## src/rtl/rng_pkg.sv

```systemverilog
// Shared definitions for the TRNG conditioning path: default sizing,
// von Neumann pair encodings and the pair-phase state type.
package rng_pkg;

  localparam int RNG_WORD_W     = 8;
  localparam int RNG_FIFO_DEPTH = 4;
  localparam int RNG_REP_LIMIT  = 32;

  // {first_bit, second_bit} encodings of the two pairs that carry information
  localparam logic [1:0] VN_PAIR_01 = 2'b01;
  localparam logic [1:0] VN_PAIR_10 = 2'b10;

  typedef enum logic {
    PH_FIRST  = 1'b0,
    PH_SECOND = 1'b1
  } vn_phase_e;

endpackage

```

## src/rtl/rng_conditioner_vn_debiaser.sv

```systemverilog
// vn_debiaser: von Neumann pair extractor. Collects raw bits in pairs on
// enabled cycles; a 01 pair yields 0, a 10 pair yields 1, equal pairs are
// discarded. Dropping enabled abandons any half-collected pair.
module vn_debiaser
  import rng_pkg::*;
(
  input  logic clk,
  input  logic rst_n,
  input  logic enabled,
  input  logic raw_bit,
  output logic bit_valid,
  output logic bit_out
);

  vn_phase_e phase;
  vn_phase_e phase_next;
  logic      first_bit;
  logic      first_bit_next;

  // Pair phase and the stored first bit of the current pair
  always_ff @(posedge clk) begin
    if (!rst_n) begin
      phase     <= PH_FIRST;
      first_bit <= 1'b0;
    end else begin
      phase     <= phase_next;
      first_bit <= first_bit_next;
    end
  end

  // Next-phase logic; the extracted bit is produced combinationally on the second sample
  always_comb begin
    phase_next     = phase;
    first_bit_next = first_bit;
    bit_valid      = 1'b0;
    bit_out        = 1'b0;
    if (!enabled) begin
      phase_next = PH_FIRST;
    end else begin
      case (phase)
        PH_FIRST: begin
          first_bit_next = raw_bit;
          phase_next     = PH_SECOND;
        end
        PH_SECOND: begin
          phase_next = PH_FIRST;
          case ({first_bit, raw_bit})
            VN_PAIR_01: begin
              bit_valid = 1'b1;
              bit_out   = 1'b0;
            end
            VN_PAIR_10: begin
              bit_valid = 1'b1;
              bit_out   = 1'b1;
            end
            default: begin
              bit_valid = 1'b0;
            end
          endcase
        end
      endcase
    end
  end

endmodule

```

## src/rtl/rng_conditioner.sv

```systemverilog
// rng_conditioner: debiases the raw latch-network bit stream, packs the
// unbiased bits LSB-first into WIDTH-bit words and buffers them in a small
// FIFO read through a valid/ready port.
// Optional feature macro: RNG_HEALTH_TEST_EN adds a repetition-count health
// test that flushes the FIFO and blocks output once it trips.
module rng_conditioner
  import rng_pkg::*;
#(
  parameter int WIDTH      = RNG_WORD_W,
  parameter int FIFO_DEPTH = RNG_FIFO_DEPTH,
  parameter int REP_LIMIT  = RNG_REP_LIMIT
) (
  input  logic             clk,
  input  logic             rst_n,
  input  logic             enabled,
  input  logic             raw_bit,
  output logic [WIDTH-1:0] out_data,
  output logic             out_valid,
  input  logic             out_ready,
  output logic             overflow,
  output logic             health_fail
);

  localparam int CNT_W = $clog2(WIDTH);
  localparam int PTR_W = $clog2(FIFO_DEPTH);
  localparam int OCC_W = PTR_W + 1;

  // Reject sizes the pointer/counter arithmetic cannot handle
  if (WIDTH < 2 || FIFO_DEPTH < 2 || (FIFO_DEPTH & (FIFO_DEPTH - 1)) != 0 || REP_LIMIT < 2) begin : g_param_check
    $error("rng_conditioner: WIDTH>=2, FIFO_DEPTH power of two >=2, REP_LIMIT>=2 required");
  end

  logic             bit_valid;
  logic             bit_out;
  logic [WIDTH-1:0] shreg;
  logic [WIDTH-1:0] word_next;
  logic [CNT_W-1:0] cnt;
  logic             word_done;

  logic [WIDTH-1:0] mem [FIFO_DEPTH];
  logic [PTR_W-1:0] wr_ptr;
  logic [PTR_W-1:0] rd_ptr;
  logic [OCC_W-1:0] occ;
  logic             fifo_full;
  logic             fifo_empty;
  logic             pop;
  logic             push_ok;
  logic             drop;
  logic             block_push;

  vn_debiaser u_debiaser (
    .clk       (clk),
    .rst_n     (rst_n),
    .enabled   (enabled),
    .raw_bit   (raw_bit),
    .bit_valid (bit_valid),
    .bit_out   (bit_out)
  );

  // Word being assembled with the incoming bit merged in; completes on bit WIDTH-1
  always_comb begin
    word_next      = shreg;
    word_next[cnt] = bit_out;
    word_done      = bit_valid && (cnt == CNT_W'(WIDTH - 1));
  end

  // Packer: partial word is abandoned whenever collection is disabled
  always_ff @(posedge clk) begin
    if (!rst_n) begin
      shreg <= '0;
      cnt   <= '0;
    end else if (!enabled || word_done) begin
      shreg <= '0;
      cnt   <= '0;
    end else if (bit_valid) begin
      shreg <= word_next;
      cnt   <= cnt + 1'b1;
    end
  end

`ifdef RNG_HEALTH_TEST_EN
  localparam int REP_W = $clog2(REP_LIMIT + 1);

  logic             last_bit;
  logic [REP_W-1:0] rep_cnt;
  logic [REP_W-1:0] rep_next;
  logic             health_trip;
  logic             health_fail_q;

  // Run length including the current sample; saturates at the limit
  always_comb begin
    rep_next = REP_W'(1);
    if (rep_cnt != '0 && raw_bit == last_bit) begin
      rep_next = (rep_cnt == REP_W'(REP_LIMIT)) ? rep_cnt : rep_cnt + 1'b1;
    end
    health_trip = enabled && (rep_next == REP_W'(REP_LIMIT));
  end

  // Repetition counter advances only on enabled cycles; failure flag is sticky
  always_ff @(posedge clk) begin
    if (!rst_n) begin
      rep_cnt       <= '0;
      last_bit      <= 1'b0;
      health_fail_q <= 1'b0;
    end else begin
      if (enabled) begin
        rep_cnt  <= rep_next;
        last_bit <= raw_bit;
      end
      if (health_trip) begin
        health_fail_q <= 1'b1;
      end
    end
  end

  assign health_fail = health_fail_q;
  assign block_push  = health_trip || health_fail_q;
`else
  assign health_fail = 1'b0;
  assign block_push  = 1'b0;
`endif

  assign fifo_full  = (occ == OCC_W'(FIFO_DEPTH));
  assign fifo_empty = (occ == '0);
  assign out_valid  = !fifo_empty;
  assign out_data   = fifo_empty ? '0 : mem[rd_ptr];
  assign pop        = out_valid && out_ready && !block_push;
  assign push_ok    = word_done && !block_push && (!fifo_full || pop);
  assign drop       = word_done && !block_push && fifo_full && !pop;

  // FIFO pointers and occupancy; a health trip empties the FIFO
  always_ff @(posedge clk) begin
    if (!rst_n || block_push) begin
      wr_ptr <= '0;
      rd_ptr <= '0;
      occ    <= '0;
    end else begin
      if (push_ok) begin
        wr_ptr <= wr_ptr + 1'b1;
      end
      if (pop) begin
        rd_ptr <= rd_ptr + 1'b1;
      end
      case ({push_ok, pop})
        2'b10:   occ <= occ + 1'b1;
        2'b01:   occ <= occ - 1'b1;
        default: occ <= occ;
      endcase
    end
  end

  // FIFO storage; contents are only observable through occupancy so no reset needed
  always_ff @(posedge clk) begin
    if (push_ok) begin
      mem[wr_ptr] <= word_next;
    end
  end

  // Sticky overflow flag for completed words lost to a full FIFO
  always_ff @(posedge clk) begin
    if (!rst_n) begin
      overflow <= 1'b0;
    end else if (drop) begin
      overflow <= 1'b1;
    end
  end

endmodule

```

## config.mk

```make
export PLATFORM = asap7
export DESIGN_NAME = rng_conditioner
export DESIGN_NICKNAME = d
export VERILOG_FILES = /design/src/rtl/rng_pkg.sv /design/src/rtl/rng_conditioner_vn_debiaser.sv /design/src/rtl/rng_conditioner.sv
export SDC_FILE = /design/constraint.sdc
export NUM_CORES = 1
export LEC_CHECK = 0
export ABC_AREA = 1
export BUFFER_PORTS_ARGS = -buffer_cell BUFx2_ASAP7_75t_R
export CORE_MARGIN = 1.2
export CORE_UTILIZATION = 60
export CORNER = WC
export DETAILED_ROUTE_END_ITERATION = 10
export PLACE_DENSITY = 0.84
export SLEW_MARGIN = 20
export SYNTH_ARGS = -nofsm -noshare
export SYNTH_HDL_FRONTEND = slang
export SYNTH_HIERARCHICAL = 1
export SYNTH_MINIMUM_KEEP_SIZE = 0
export SYNTH_SLANG_ARGS = --single-unit
```

## constraint.sdc

```tcl
# times in ps, capacitances in fF
create_clock -name clk -period 450 [get_ports clk]
set_input_delay 67.5 -clock clk [delete_from_list [all_inputs] [get_ports clk]]
set_output_delay 67.5 -clock clk [all_outputs]
set_load 2 [all_outputs]
```

* Word-level counts from Yosys, hierarchy flattened
Memories as Yosys holds them, arrays and structs flattened. A register that Yosys moved wholly into a read port is not among the register bits. Index checks and enable logic that the tools add are counted.
Operators by class: magnitude comparators 2, $add $sub $neg 5, reductions and logical operators 18, mux-type cells 16, bitwise gates (word level) 2, eq/ne operators 6
Operators with widths (number):
- 1-bit two-way mux | 9
- 8-bit bitwise mux | 1
- 8-bit two-way mux | 1
- 3-bit by 1-bit adder with 3-bit output (second input constant) | 2
- 3-bit == test (second input constant) | 2
- 1-bit logical AND | 6
- 3-bit case mux with 2 select lines | 1
- 2-bit by 1-bit adder with 2-bit output (second input constant) | 2
- 2-bit by 1-bit == test with 1-bit output (second input constant) | 2
- 2-bit == test (second input constant) | 2
- 1-bit logical NOT | 4
- 3-bit by 4-bit less-than comparator with 1-bit output (second input constant) | 1
- 2-bit two-way mux | 2
- 2-bit AND reduction | 2
- 2-bit OR reduction | 2
- 1-bit demux with 3-bit select | 1
- 3-bit by 1-bit >= comparator with 1-bit output (second input constant) | 1
- 3-bit logical NOT | 1
- 3-bit by 1-bit subtractor with 3-bit output (second input constant) | 1
- 1-bit logical OR | 2
- 1-bit inverter | 2
- 1-bit case mux with 2 select lines | 1
- 2-bit nonzero test | 1
Storage, ports and cells: output and inout bits 11, bits in writable memories 32, memories 1, bits in registers 21, input port bits 5, logic and storage cells 58
Memories:
- mem | words 4, bits a word 8, rd ports 1, clocked after memory_dff 1, write ports 1, line rng_conditioner.sv:40 | logic [WIDTH-1:0] mem [FIFO_DEPTH];

* Logic depth before layout (Yosys ltp)
Gate-level depths: netlist (run 1).
depth in word-level cells 9, mapped depth 10, mapped depth without buffers 8

* Hierarchy
Netlist (run 1), hierarchy kept.
Modules (own cells, without submodules):
- rng_conditioner | cells each 287, area each 38.958 um2, sequential area each 15.455 um2, instances 1
- vn_debiaser | cells each 14, area each 1.881 um2, sequential area each 0.583 um2, instances 1

* Worst setup path after synthesis (run 1)
Ideal clock, no wire load.
path type reg2reg, start point register u_debiaser.phase, end point memory mem[3][7] in the netlist's numbering, library setup time 29.9 ps, path slack 21.9 ps, required time 420.1 ps, path buffers 2, cell stages (with the launch flop) 11, arrival time 398.2 ps, period minus slack after synthesis 428.1 ps, cells stage by stage DFFHQNx1 > INVx2 > NAND2x2 > AOI21x1 > NAND2x2 > NOR2x2 > AND3x1 > BUFx6f > BUFx12f > NAND2x2 > OAI21x1
Between the ends: cells in the longest elaborated chain, start to end 6, elaborated cells on any way between the ends 9, those cells by class mux: 7; reduce/logical: 2
Ends and longest elaborated chain:
- start: declaration | line rng_conditioner_vn_debiaser.sv:15 | vn_phase_e phase;
- start signal: assignment | line rng_conditioner_vn_debiaser.sv:26 | phase <= phase_next;
- 1-bit two-way mux | line rng_conditioner_vn_debiaser.sv:40 | case (phase)
- 1-bit two-way mux | line rng_conditioner_vn_debiaser.sv:37 | if (!enabled) begin
- via bit_valid | line rng_conditioner.sv:33 | logic bit_valid;
- 1-bit logical AND | line rng_conditioner.sv:64 | word_done = bit_valid && (cnt == CNT_W'(WIDTH - 1));
- 1-bit logical AND | line rng_conditioner.sv:128 | assign push_ok = word_done && !block_push && (!fifo_full || pop);
- 1-bit two-way mux | line rng_conditioner.sv:154 | if (push_ok) begin
- 1-bit two-way mux (implied by the code) | line rng_conditioner.sv:155 | mem[wr_ptr] <= word_next;
- end: declaration | line rng_conditioner.sv:40
The timed path passes the listed nets, and every way through them passes these cells.

==> impl_metrics.env, run 1 <==
export IMPL_tightest_slew_ps=108.3
export IMPL_grt_first_pass_wirelength_mm=1.039
export IMPL_io_pins=16
export IMPL_nFillCells=343
export IMPL_drtAntennaViolNets=0
export IMPL_hold_buffers=0
export IMPL_rows=30
export IMPL_setup_worst_path_start_class="flip-flop"
export IMPL_clockRootBuffer="BUFx2"
export IMPL_critPathKind="flip-flop to primary output"
export IMPL_hold_class="primary input to flip-flop"
export IMPL_yosysSeqAreaShare=0.3927
export IMPL_max_stage_delay_ps=112
export IMPL_grt_usage=0.06969
export IMPL_fin_worst_skew_ps=12.23
export IMPL_min_period_ps=439.6
export IMPL_grt_setup_unrepaired="true"
export IMPL_cts_htree_levels=2
export IMPL_grt_overflow_total=0
export IMPL_critPathMaxFanout=14
export IMPL_worstSetupEndpointType="primary output"
export IMPL_die_w_microns=10.65
export IMPL_finalPower_uw=349.2
export IMPL_io_buffers=14
export IMPL_num_vias=2511
export IMPL_slew_violations=0
export IMPL_die_h_microns=10.65
export IMPL_vdd_drop_max_v=0.002711
export IMPL_worst_hold_slack_ps=11.89
export IMPL_grt_max_degree=18
export IMPL_wl_per_cell_microns=1.615
export IMPL_path_buf_inv=2
export IMPL_ys_types=25
export IMPL_clock_latency_ps=91
export IMPL_drc=0
export IMPL_drt_vias_per_instance=6.539
export IMPL_nets=328
export IMPL_synth_seq_cells=55
export IMPL_crit_top_cell="AO21x1"
export IMPL_hpwl_microns=458.4
export IMPL_clock_fmax_mhz=2275
export IMPL_post_route_util=0.6660
export IMPL_cts_buffers_inserted=5
export IMPL_finalCritPeriodShare=0.9768
export IMPL_syn_to_final_growth_pct=8.425
export IMPL_finalHoldViolCount=0
export IMPL_path_clk_slew_ps=75
export IMPL_cap_violations=0
export IMPL_yosys_warnings=33
export IMPL_p_per_area_nw_per_um2=7885
export IMPL_drtIter0Drc=43
export IMPL_start_util=0.6143
export IMPL_syn_num_nets=306
export IMPL_cts_buffer_depth=2
export IMPL_firstDrtPassIters=3
export IMPL_crit_family="flip-flops"
export IMPL_layout_drive_gt1_share=0.2562
export IMPL_slowest_stage="DFFHQNx1"
export IMPL_routed_wl_microns=620
export IMPL_dieArea_sq_um=113.4
export IMPL_worstPathArrival_ps=372
export IMPL_relSlewSlack=0.6617
export IMPL_synth_avg_cell_area_sq_um=0.1357
export IMPL_clock_sinks=55
export IMPL_status="complete, no violations"
export IMPL_p_leak_uw=0.5691
export IMPL_syn_inst=301
export IMPL_setup_viol=0
export IMPL_cp_cell_sequence="BUFx6f, AO21x1, AO21x1, AOI21x1, BUFx3"
export IMPL_grt_pass1_vias=2350
export IMPL_diodes=0
export IMPL_worst_ep_required_time_ps=383
export IMPL_syn_area_sq_um=40.84
export IMPL_fin_tns_setup_ps=0
export IMPL_cts_tree="done"
export IMPL_gp_congestion=0.5279
export IMPL_core_sq_um=66.48
[timing repair]
| action | CTS | global route |
|---|---|---|
| setup buffers | 2 | 8 |
| pin swaps | 0 | 2 |
| cloned | 0 | 0 |
| resized for setup | 5 | 15 |
| setup endpoints to repair | 8 | 22 |
[layout make-up]
cell class                      instances  area (sq um)  area share
Clock inverter                          1        0.1021    0.002305
Tap cell                               60         1.750     0.03951
Clock buffer                            7        0.9185     0.02074
Timing Repair Buffer                   36         3.149     0.07112
Inverter                               19        0.9040     0.02041
Sequential cell                        55         16.05      0.3625
Tie cell                                1       0.04374   0.0009878
Multi-Input combinational cell        205         21.36      0.4824
[worst min-delay path: cells and delay by family]
family / cells / cell delay, ps
buf+inv: 1 / 28
compound gates: 1 / 15
simple gates: 1 / 23
[worst paths after layout]
| kind | from | endpoint | slack (ps) | cells after the start |
|---|---|---|---|---|
| worst max register to register | u_debiaser/first_bit | mem[3][1] | 21 | 8 |
| worst max-delay path | flip-flop | out_data[0] | 10 | 5 |
| worst min register to register | mem[0][6] | mem[0][6] | 74 | 1 |
| worst min-delay path | raw_bit | u_debiaser/first_bit | 12 | 3 |
[per-layer routing]
layer / global-route usage / vias to the layer above / wire, microns
M7: 0 / - / 0
M6: 0 / 0 / 0
M5: 0.01377 / 0 / 11
M4: 0.01937 / 11 / 38
M3: 0.1510 / 95 / 330
M2: 0.1508 / 1364 / 239
M1: - / 1041 / -
[flip-flops by register name, indices dropped and copies added (netlist names), named ones only]
| register | count |
|---|---|
| wr_ptr | 2 |
| cnt | 3 |
| shreg | 8 |
| overflow | 1 |
| mem | 32 |
| u_debiaser/first_bit | 1 |
| rd_ptr | 2 |
| u_debiaser/phase | 1 |
| occ | 3 |
[cell families after synthesis]
kind of cell / share of synthesized area
flip-flops: 0.3927
other: 0.001071
AO/OA/AOI/OAI: 0.2924
buffers and inverters: 0.08747
AND/OR/NAND/NOR: 0.2263
[layout by cell type (no fill, tap or decap), drive strengths merged]
| cell | netlist | routed |
|---|---|---|
| BUF | 21 | 43 |
| NOR2 | 13 | 13 |
| OAI21 | 38 | 38 |
| AND2 | 6 | 6 |
| AOI21 | 19 | 19 |
| AOI211 | 1 | 1 |
| AO21 | 38 | 38 |
| OR2 | 1 | 1 |
| TIELO | 1 | 1 |
| DFFHQN | 55 | 55 |
| OA211 | 4 | 4 |
| INV | 19 | 20 |
| NAND2 | 50 | 50 |
| NAND3 | 2 | 2 |
| OA21 | 13 | 13 |
| AND3 | 13 | 13 |
| OR3 | 4 | 4 |
| NOR3 | 3 | 3 |
[cell usage after synthesis]
cell      count  share of area
NOR3x1        1         0.0039
OA211x2       4          0.011
NAND2x2       4          0.014
OA21x2       13          0.032
OAI21x1      38           0.11
NOR2x1       11          0.024
OR3x1         4         0.0086
BUFx6f        6          0.021
NAND3x1       1         0.0039
AND3x1       13          0.028
AND2x2        6          0.013
NOR2x2        2         0.0071
AOI21x1      19          0.054
NAND2x1      46          0.099
DFFHQNx1     55           0.39
AOI211x1      1         0.0043
INVx1        18          0.019
NOR3x2        2          0.014
INVx2         1         0.0014
BUFx2        11          0.020
OR2x6         1         0.0043
TIELOx1       1         0.0011
AO21x1       38          0.081
BUFx12f       4          0.026
NAND3x2       1         0.0071
[metrics by stage]
stage	area [sq um]	std cells	setup slack [ps]
after floorplan	40.84	301	21.91
after global placement	42.01	366	25.30
after detailed placement	42.01	366	20.32
after CTS	43.26	376	0.5680
after global routing	44.28	384	-7.192
final	44.28	384	10.43
[power by group]
part           total (uW)  switching, uW  internal, uW
sequential            131           6.26           125
combinational         150           81.1          68.4
clock                68.1           37.1          31.0
total                 349            124           224
Note: power is estimated with default switching activity, not from simulation.
==> run 2, diff against run 1 <==
GPL_TIMING_DRIVEN = 0   (was default)
==> impl_metrics.env, run 2 (synthesis gave the netlist of run 1 again) <==
export IMPL_seqPwrFrac=0.383
export IMPL_worst_ep_required_time_ps=383
export IMPL_worstPathArrival_ps=394
export IMPL_rows=30
export IMPL_grt_pass1_vias=2547
export IMPL_grt_first_pass_wirelength_mm=1.112
export IMPL_post_route_util=0.6974
export IMPL_grt_usage=0.07479
export IMPL_diodes=0
export IMPL_die_w_microns=10.65
export IMPL_p_leak_uw=0.6521
export IMPL_setup_worst_path_start_class="flip-flop"
export IMPL_vdd_drop_max_v=0.002362
export IMPL_core_sq_um=66.48
export IMPL_worstSetupEndpointType="primary output"
export IMPL_status="finished, violations left"
export IMPL_violations="setup timing"
export IMPL_hold_class="primary input to flip-flop"
export IMPL_power_share_clock=0.171
export IMPL_firstDrtPassIters=2
export IMPL_drtAntennaViolNets=0
export IMPL_register_area_sq_um=16.04
export IMPL_gp_congestion=0.5373
export IMPL_setup_viol=8
export IMPL_grt_overflow_total=0
export IMPL_cap_violations=0
export IMPL_min_period_ps=461.6
export IMPL_path_clk_slew_ps=79
export IMPL_route_m3_wl_microns=363
export IMPL_fin_worst_skew_ps=11.47
export IMPL_p_sw_frac=0.3667
export IMPL_cp_cell_sequence="BUFx3, BUFx6f, AO21x1, AO21x1, AOI21x1, BUFx3"
export IMPL_largest_reg_flops=32
export IMPL_clock_fmax_mhz=2166
export IMPL_clockRootBuffer="BUFx2"
export IMPL_top_regs="mem (32), shreg (8)"
export IMPL_hpwl_microns=493.7
export IMPL_io_buffers=14
export IMPL_critPathMaxFanout=6
export IMPL_syn_to_final_growth_pct=13.53
export IMPL_drtIter0Drc=43
export IMPL_dieArea_sq_um=113.4
export IMPL_final_cell_mix="DFFHQNx1 (55), NAND2x1 (45), AO21x1 (38), OAI21x1 (38), BUFx2 (28)"
export IMPL_grt_setup_unrepaired="true"
export IMPL_tightest_slew_ps=111.9
export IMPL_slew_violations=0
export IMPL_cts_buffers_inserted=5
export IMPL_finalCritPeriodShare=1.026
export IMPL_routed_wl_microns=658
export IMPL_mostFrequentLayoutCell="DFFHQNx1"
export IMPL_num_vias=2568
export IMPL_slowest_stage="DFFHQNx1"
export IMPL_m2Wirelength_microns=247
export IMPL_clock_latency_ps=92
export IMPL_drt_vias_per_instance=6.436
export IMPL_combPwrFrac=0.446
export IMPL_finalHoldViolCount=0
export IMPL_crit_family="flip-flops"
export IMPL_top_register="mem"
export IMPL_drc=0
export IMPL_cts_htree_levels=2
export IMPL_critPathKind="flip-flop to primary output"
export IMPL_p_sw_uw=123.3
export IMPL_fin_ws_ps=-11.59
export IMPL_fin_tns_setup_ps=-61.52
export IMPL_wl_m4_microns=38
export IMPL_clock_sinks=55
export IMPL_p_per_area_nw_per_um2=7255
export IMPL_path_buf_inv=3
export IMPL_layout_drive_gt1_share=0.2861
export IMPL_wl_per_cell_microns=1.649
export IMPL_r2r_setup_slack_ps=13
export IMPL_nets=343
export IMPL_start_util=0.6143
export IMPL_hold_buffers=0
export IMPL_nFillCells=337
export IMPL_cts_buffer_depth=2
export IMPL_internal_power_uw=212.4
export IMPL_io_pins=16
export IMPL_grt_max_degree=19
export IMPL_multi_input_area_sq_um=21.24
export IMPL_max_stage_delay_ps=108
export IMPL_cts_tree="done"
export IMPL_die_h_microns=10.65
export IMPL_relSlewSlack=0.6503
[run 2: changes by cell type in the layout (fill, tap and decap cells not counted), moves of 2 or more]
cell,delta
INVx3,-2
BUFx5,-2
BUFx3,+4
BUFx12f,+4
INVx2,+3
BUFx6f,+6
BUFx2,+3
[run 2: through the flow]
stage | setup WS, ps | std cells | total power, uW | hold slack [ps] | instance area (sq um)
after global placement | -8.147 | 375 | 260.4 | 74.71 | 43.61
final | -11.59 | 399 | 336.4 | 11.55 | 46.36
after floorplan | 21.91 | 301 | 226.2 | 68.44 | 40.84
after detailed placement | -13.99 | 375 | 261.6 | 75.32 | 43.61
after CTS | -10.27 | 395 | 336.1 | 9.498 | 45.94
after global routing | -22.65 | 399 | 347.9 | 9.851 | 46.36
[run 2: repair_timing]
action / 4_1_cts / 5_1_grt
endpoints found under the setup margin: 30 / 16
setup buffers: 12 / 4
pin swaps: 9 / 3
resized for setup: 20 / 1
[run 2: per-layer routing]
metal  share of wire  GRT usage
M2              0.38     0.1584
M3              0.55     0.1679
M4             0.058    0.01650
M5             0.012    0.01526
M6                 0          0
M7                 0          0
[run 2: cell type report]
class / count / share of cell area
clock inverter: 2 / 0.009119
tie: 1 / 0.0009434
sequential: 55 / 0.3459
tap: 60 / 0.03774
inverter: 19 / 0.01918
clock buffer: 6 / 0.01226
multi-input combinational: 205 / 0.4582
timing repair buffer: 30 / 0.05566
buffer: 21 / 0.06101
[run 2: worst paths after layout]
check	from	endpoint	cells after the start
setup / recovery	flip-flop	out_data[3]	6
hold / removal	rst_n	occ[2]	3
setup reg to reg	u_debiaser/first_bit	shreg[3]	7
hold reg to reg	mem[3][4]	mem[3][4]	1
[run 2: worst reg2reg max path: cells and delay by family, from the launching register on]
kind / cells / stage delay [ps]
compound gates: 2 / 86
buf+inv: 4 / 207
flops: 1 / 108
simple gates: 1 / 18
[run 2: power by group through the flow]
stage	clock network, uW	registers [uW]	logic, uW
floorplan	0	136	90.6
global placement	0	137	124
detailed placement	0	137	125
CTS	58.2	129	149
global route	60.8	129	158
finish	57.6	129	150
==> run 3, diff against run 2 <==
REMOVE_ABC_BUFFERS = 1   (was default)
==> impl_metrics.env, run 3 (synthesis gave the netlist of run 1 again) <==
export IMPL_post_route_util=0.6875
export IMPL_max_stage_delay_ps=132
export IMPL_crit_top_cell="AO21x1"
export IMPL_drc=0
export IMPL_diodes=0
export IMPL_dieArea_sq_um=113.4
export IMPL_cp_cell_sequence="BUFx6f, AO21x1, AO21x1, AOI21x1, BUFx3"
export IMPL_p_leak_uw=0.6115
export IMPL_clock_sinks=55
export IMPL_clock_fmax_mhz=2221
export IMPL_hold_class="primary input to flip-flop"
export IMPL_grt_usage=0.07030
export IMPL_fin_ws_ps=-0.3461
export IMPL_tightest_slew_ps=134.5
export IMPL_crit_family="flip-flops"
export IMPL_min_period_ps=450.3
export IMPL_largest_reg_flops=32
export IMPL_nFillCells=336
export IMPL_mostFrequentLayoutCell="DFFHQNx1"
export IMPL_seqPwrFrac=0.386
export IMPL_drtIter0Drc=48
export IMPL_routed_wl_microns=620
export IMPL_drtAntennaViolNets=0
export IMPL_vdd_drop_max_v=0.002215
export IMPL_cap_violations=0
export IMPL_grt_first_pass_wirelength_mm=1.045
export IMPL_multi_input_area_sq_um=21.72
export IMPL_worst_ep_required_time_ps=383
export IMPL_grt_setup_unrepaired="true"
export IMPL_p_sw_uw=123.9
export IMPL_start_util=0.6143
export IMPL_worstPathArrival_ps=383
export IMPL_relSlewSlack=0.5797
export IMPL_path_clk_slew_ps=72
export IMPL_top_register="mem"
export IMPL_fin_worst_skew_ps=11.90
export IMPL_firstDrtPassIters=2
export IMPL_die_h_microns=10.65
export IMPL_violations="setup timing"
export IMPL_io_pins=16
export IMPL_critPathMaxFanout=7
export IMPL_clock_latency_ps=89
export IMPL_core_sq_um=66.48
export IMPL_die_w_microns=10.65
export IMPL_io_buffers=14
export IMPL_fin_tns_setup_ps=-0.3461
export IMPL_cts_tree="done"
export IMPL_critPathKind="flip-flop to primary output"
export IMPL_cts_buffers_inserted=5
export IMPL_layout_drive_gt1_share=0.3104
export IMPL_num_vias=2535
export IMPL_setup_viol=1
export IMPL_final_cell_mix="DFFHQNx1 (50), NAND2x1 (44), AO21x1 (38), OAI21x1 (38), BUFx2 (33)"
export IMPL_drt_vias_per_instance=6.418
export IMPL_slowest_stage="DFFHQNx2"
export IMPL_cts_htree_levels=2
export IMPL_path_buf_inv=2
export IMPL_rows=30
export IMPL_register_area_sq_um=16.11
export IMPL_nets=340
export IMPL_cts_buffer_depth=2
export IMPL_grt_max_degree=18
export IMPL_top_regs="mem (32), shreg (8)"
export IMPL_slew_violations=0
export IMPL_p_per_area_nw_per_um2=7656
export IMPL_hpwl_microns=443
export IMPL_grt_pass1_vias=2417
export IMPL_p_sw_frac=0.3541
export IMPL_combPwrFrac=0.434
export IMPL_power_share_clock=0.180
export IMPL_internal_power_uw=225.4
export IMPL_status="finished, violations left"
export IMPL_setup_worst_path_start_class="flip-flop"
export IMPL_finalHoldViolCount=0
export IMPL_worstSetupEndpointType="primary output"
export IMPL_clockRootBuffer="BUFx2"
export IMPL_gp_congestion=0.5297
export IMPL_worst_hold_slack_ps=14.97
export IMPL_finalCritPeriodShare=1.001
export IMPL_syn_to_final_growth_pct=11.92
export IMPL_grt_overflow_total=0
export IMPL_wl_per_cell_microns=1.570
==> run 3: stage by stage <==
stage / worst slack (ps) / cell area (sq um) / std cells / power (uW)
after floorplan: -53.52 / 38.11 / 280 / 222.7
after global placement: -87.59 / 40.88 / 354 / 257.1
after detailed placement: -79.86 / 41.61 / 360 / 259.1
after CTS: -6.883 / 44.31 / 382 / 330.9
after global routing: -14.73 / 45.71 / 395 / 361.3
final: -0.3461 / 45.71 / 395 / 349.9
==> run 3: cell type report <==
cell class	instances	share of cell area
Clock buffer	6	0.01754
Clock inverter	1	0.001595
Inverter	19	0.02073
Multi-Input combinational cell	205	0.4753
Sequential cell	55	0.3525
Tap cell	60	0.03828
Tie cell	1	0.0009569
Timing Repair Buffer	48	0.09314
==> run 3: worst paths after layout <==
kind / end / slack [ps] / cells after the start / from
max: out_data[6] / -0.3 / 5 / flip-flop
min: u_debiaser/first_bit / 15 / 3 / raw_bit
max reg2reg: mem[2][1] / 17 / 7 / occ[1]
min reg2reg: mem[3][1] / 73 / 1 / mem[3][1]
==> run 3: worst min-delay path: cells and delay by family <==
family                 cells  cell delay [ps]
AOI/OAI and AO/OA          1               15
buffers and inverters      1               29
and+or+nand+nor            1               23
==> run 3: layer usage <==
layer / track usage / up-vias / wire length (microns)
M1: - / 1064 / -
M2: 0.1489 / 1377 / 245
M3: 0.1541 / 85 / 328
M4: 0.01901 / 9 / 35
M5: 0.01563 / 0 / 10
M6: 0 / 0 / 0
M7: 0 / - / 0
==> run 3: what timing repair did <==
| item | in CTS | in global routing |
|---|---|---|
| endpoints found under the setup margin | 37 | 20 |
| pin swaps | 3 | 11 |
| setup buffers | 15 | 14 |
| gates resized for setup | 20 | 16 |
| hold buffers | 0 | 0 |
| gates cloned | 0 | 0 |
==> run 3: power by group through the flow <==
stage	Sequential [uW]	Combinational [uW]	Clock [uW]
global route	136	160	65.9
detailed placement	143	116	0
floorplan	140	82.4	0
global placement	142	115	0
finish	135	152	62.8
CTS	134	134	63.1
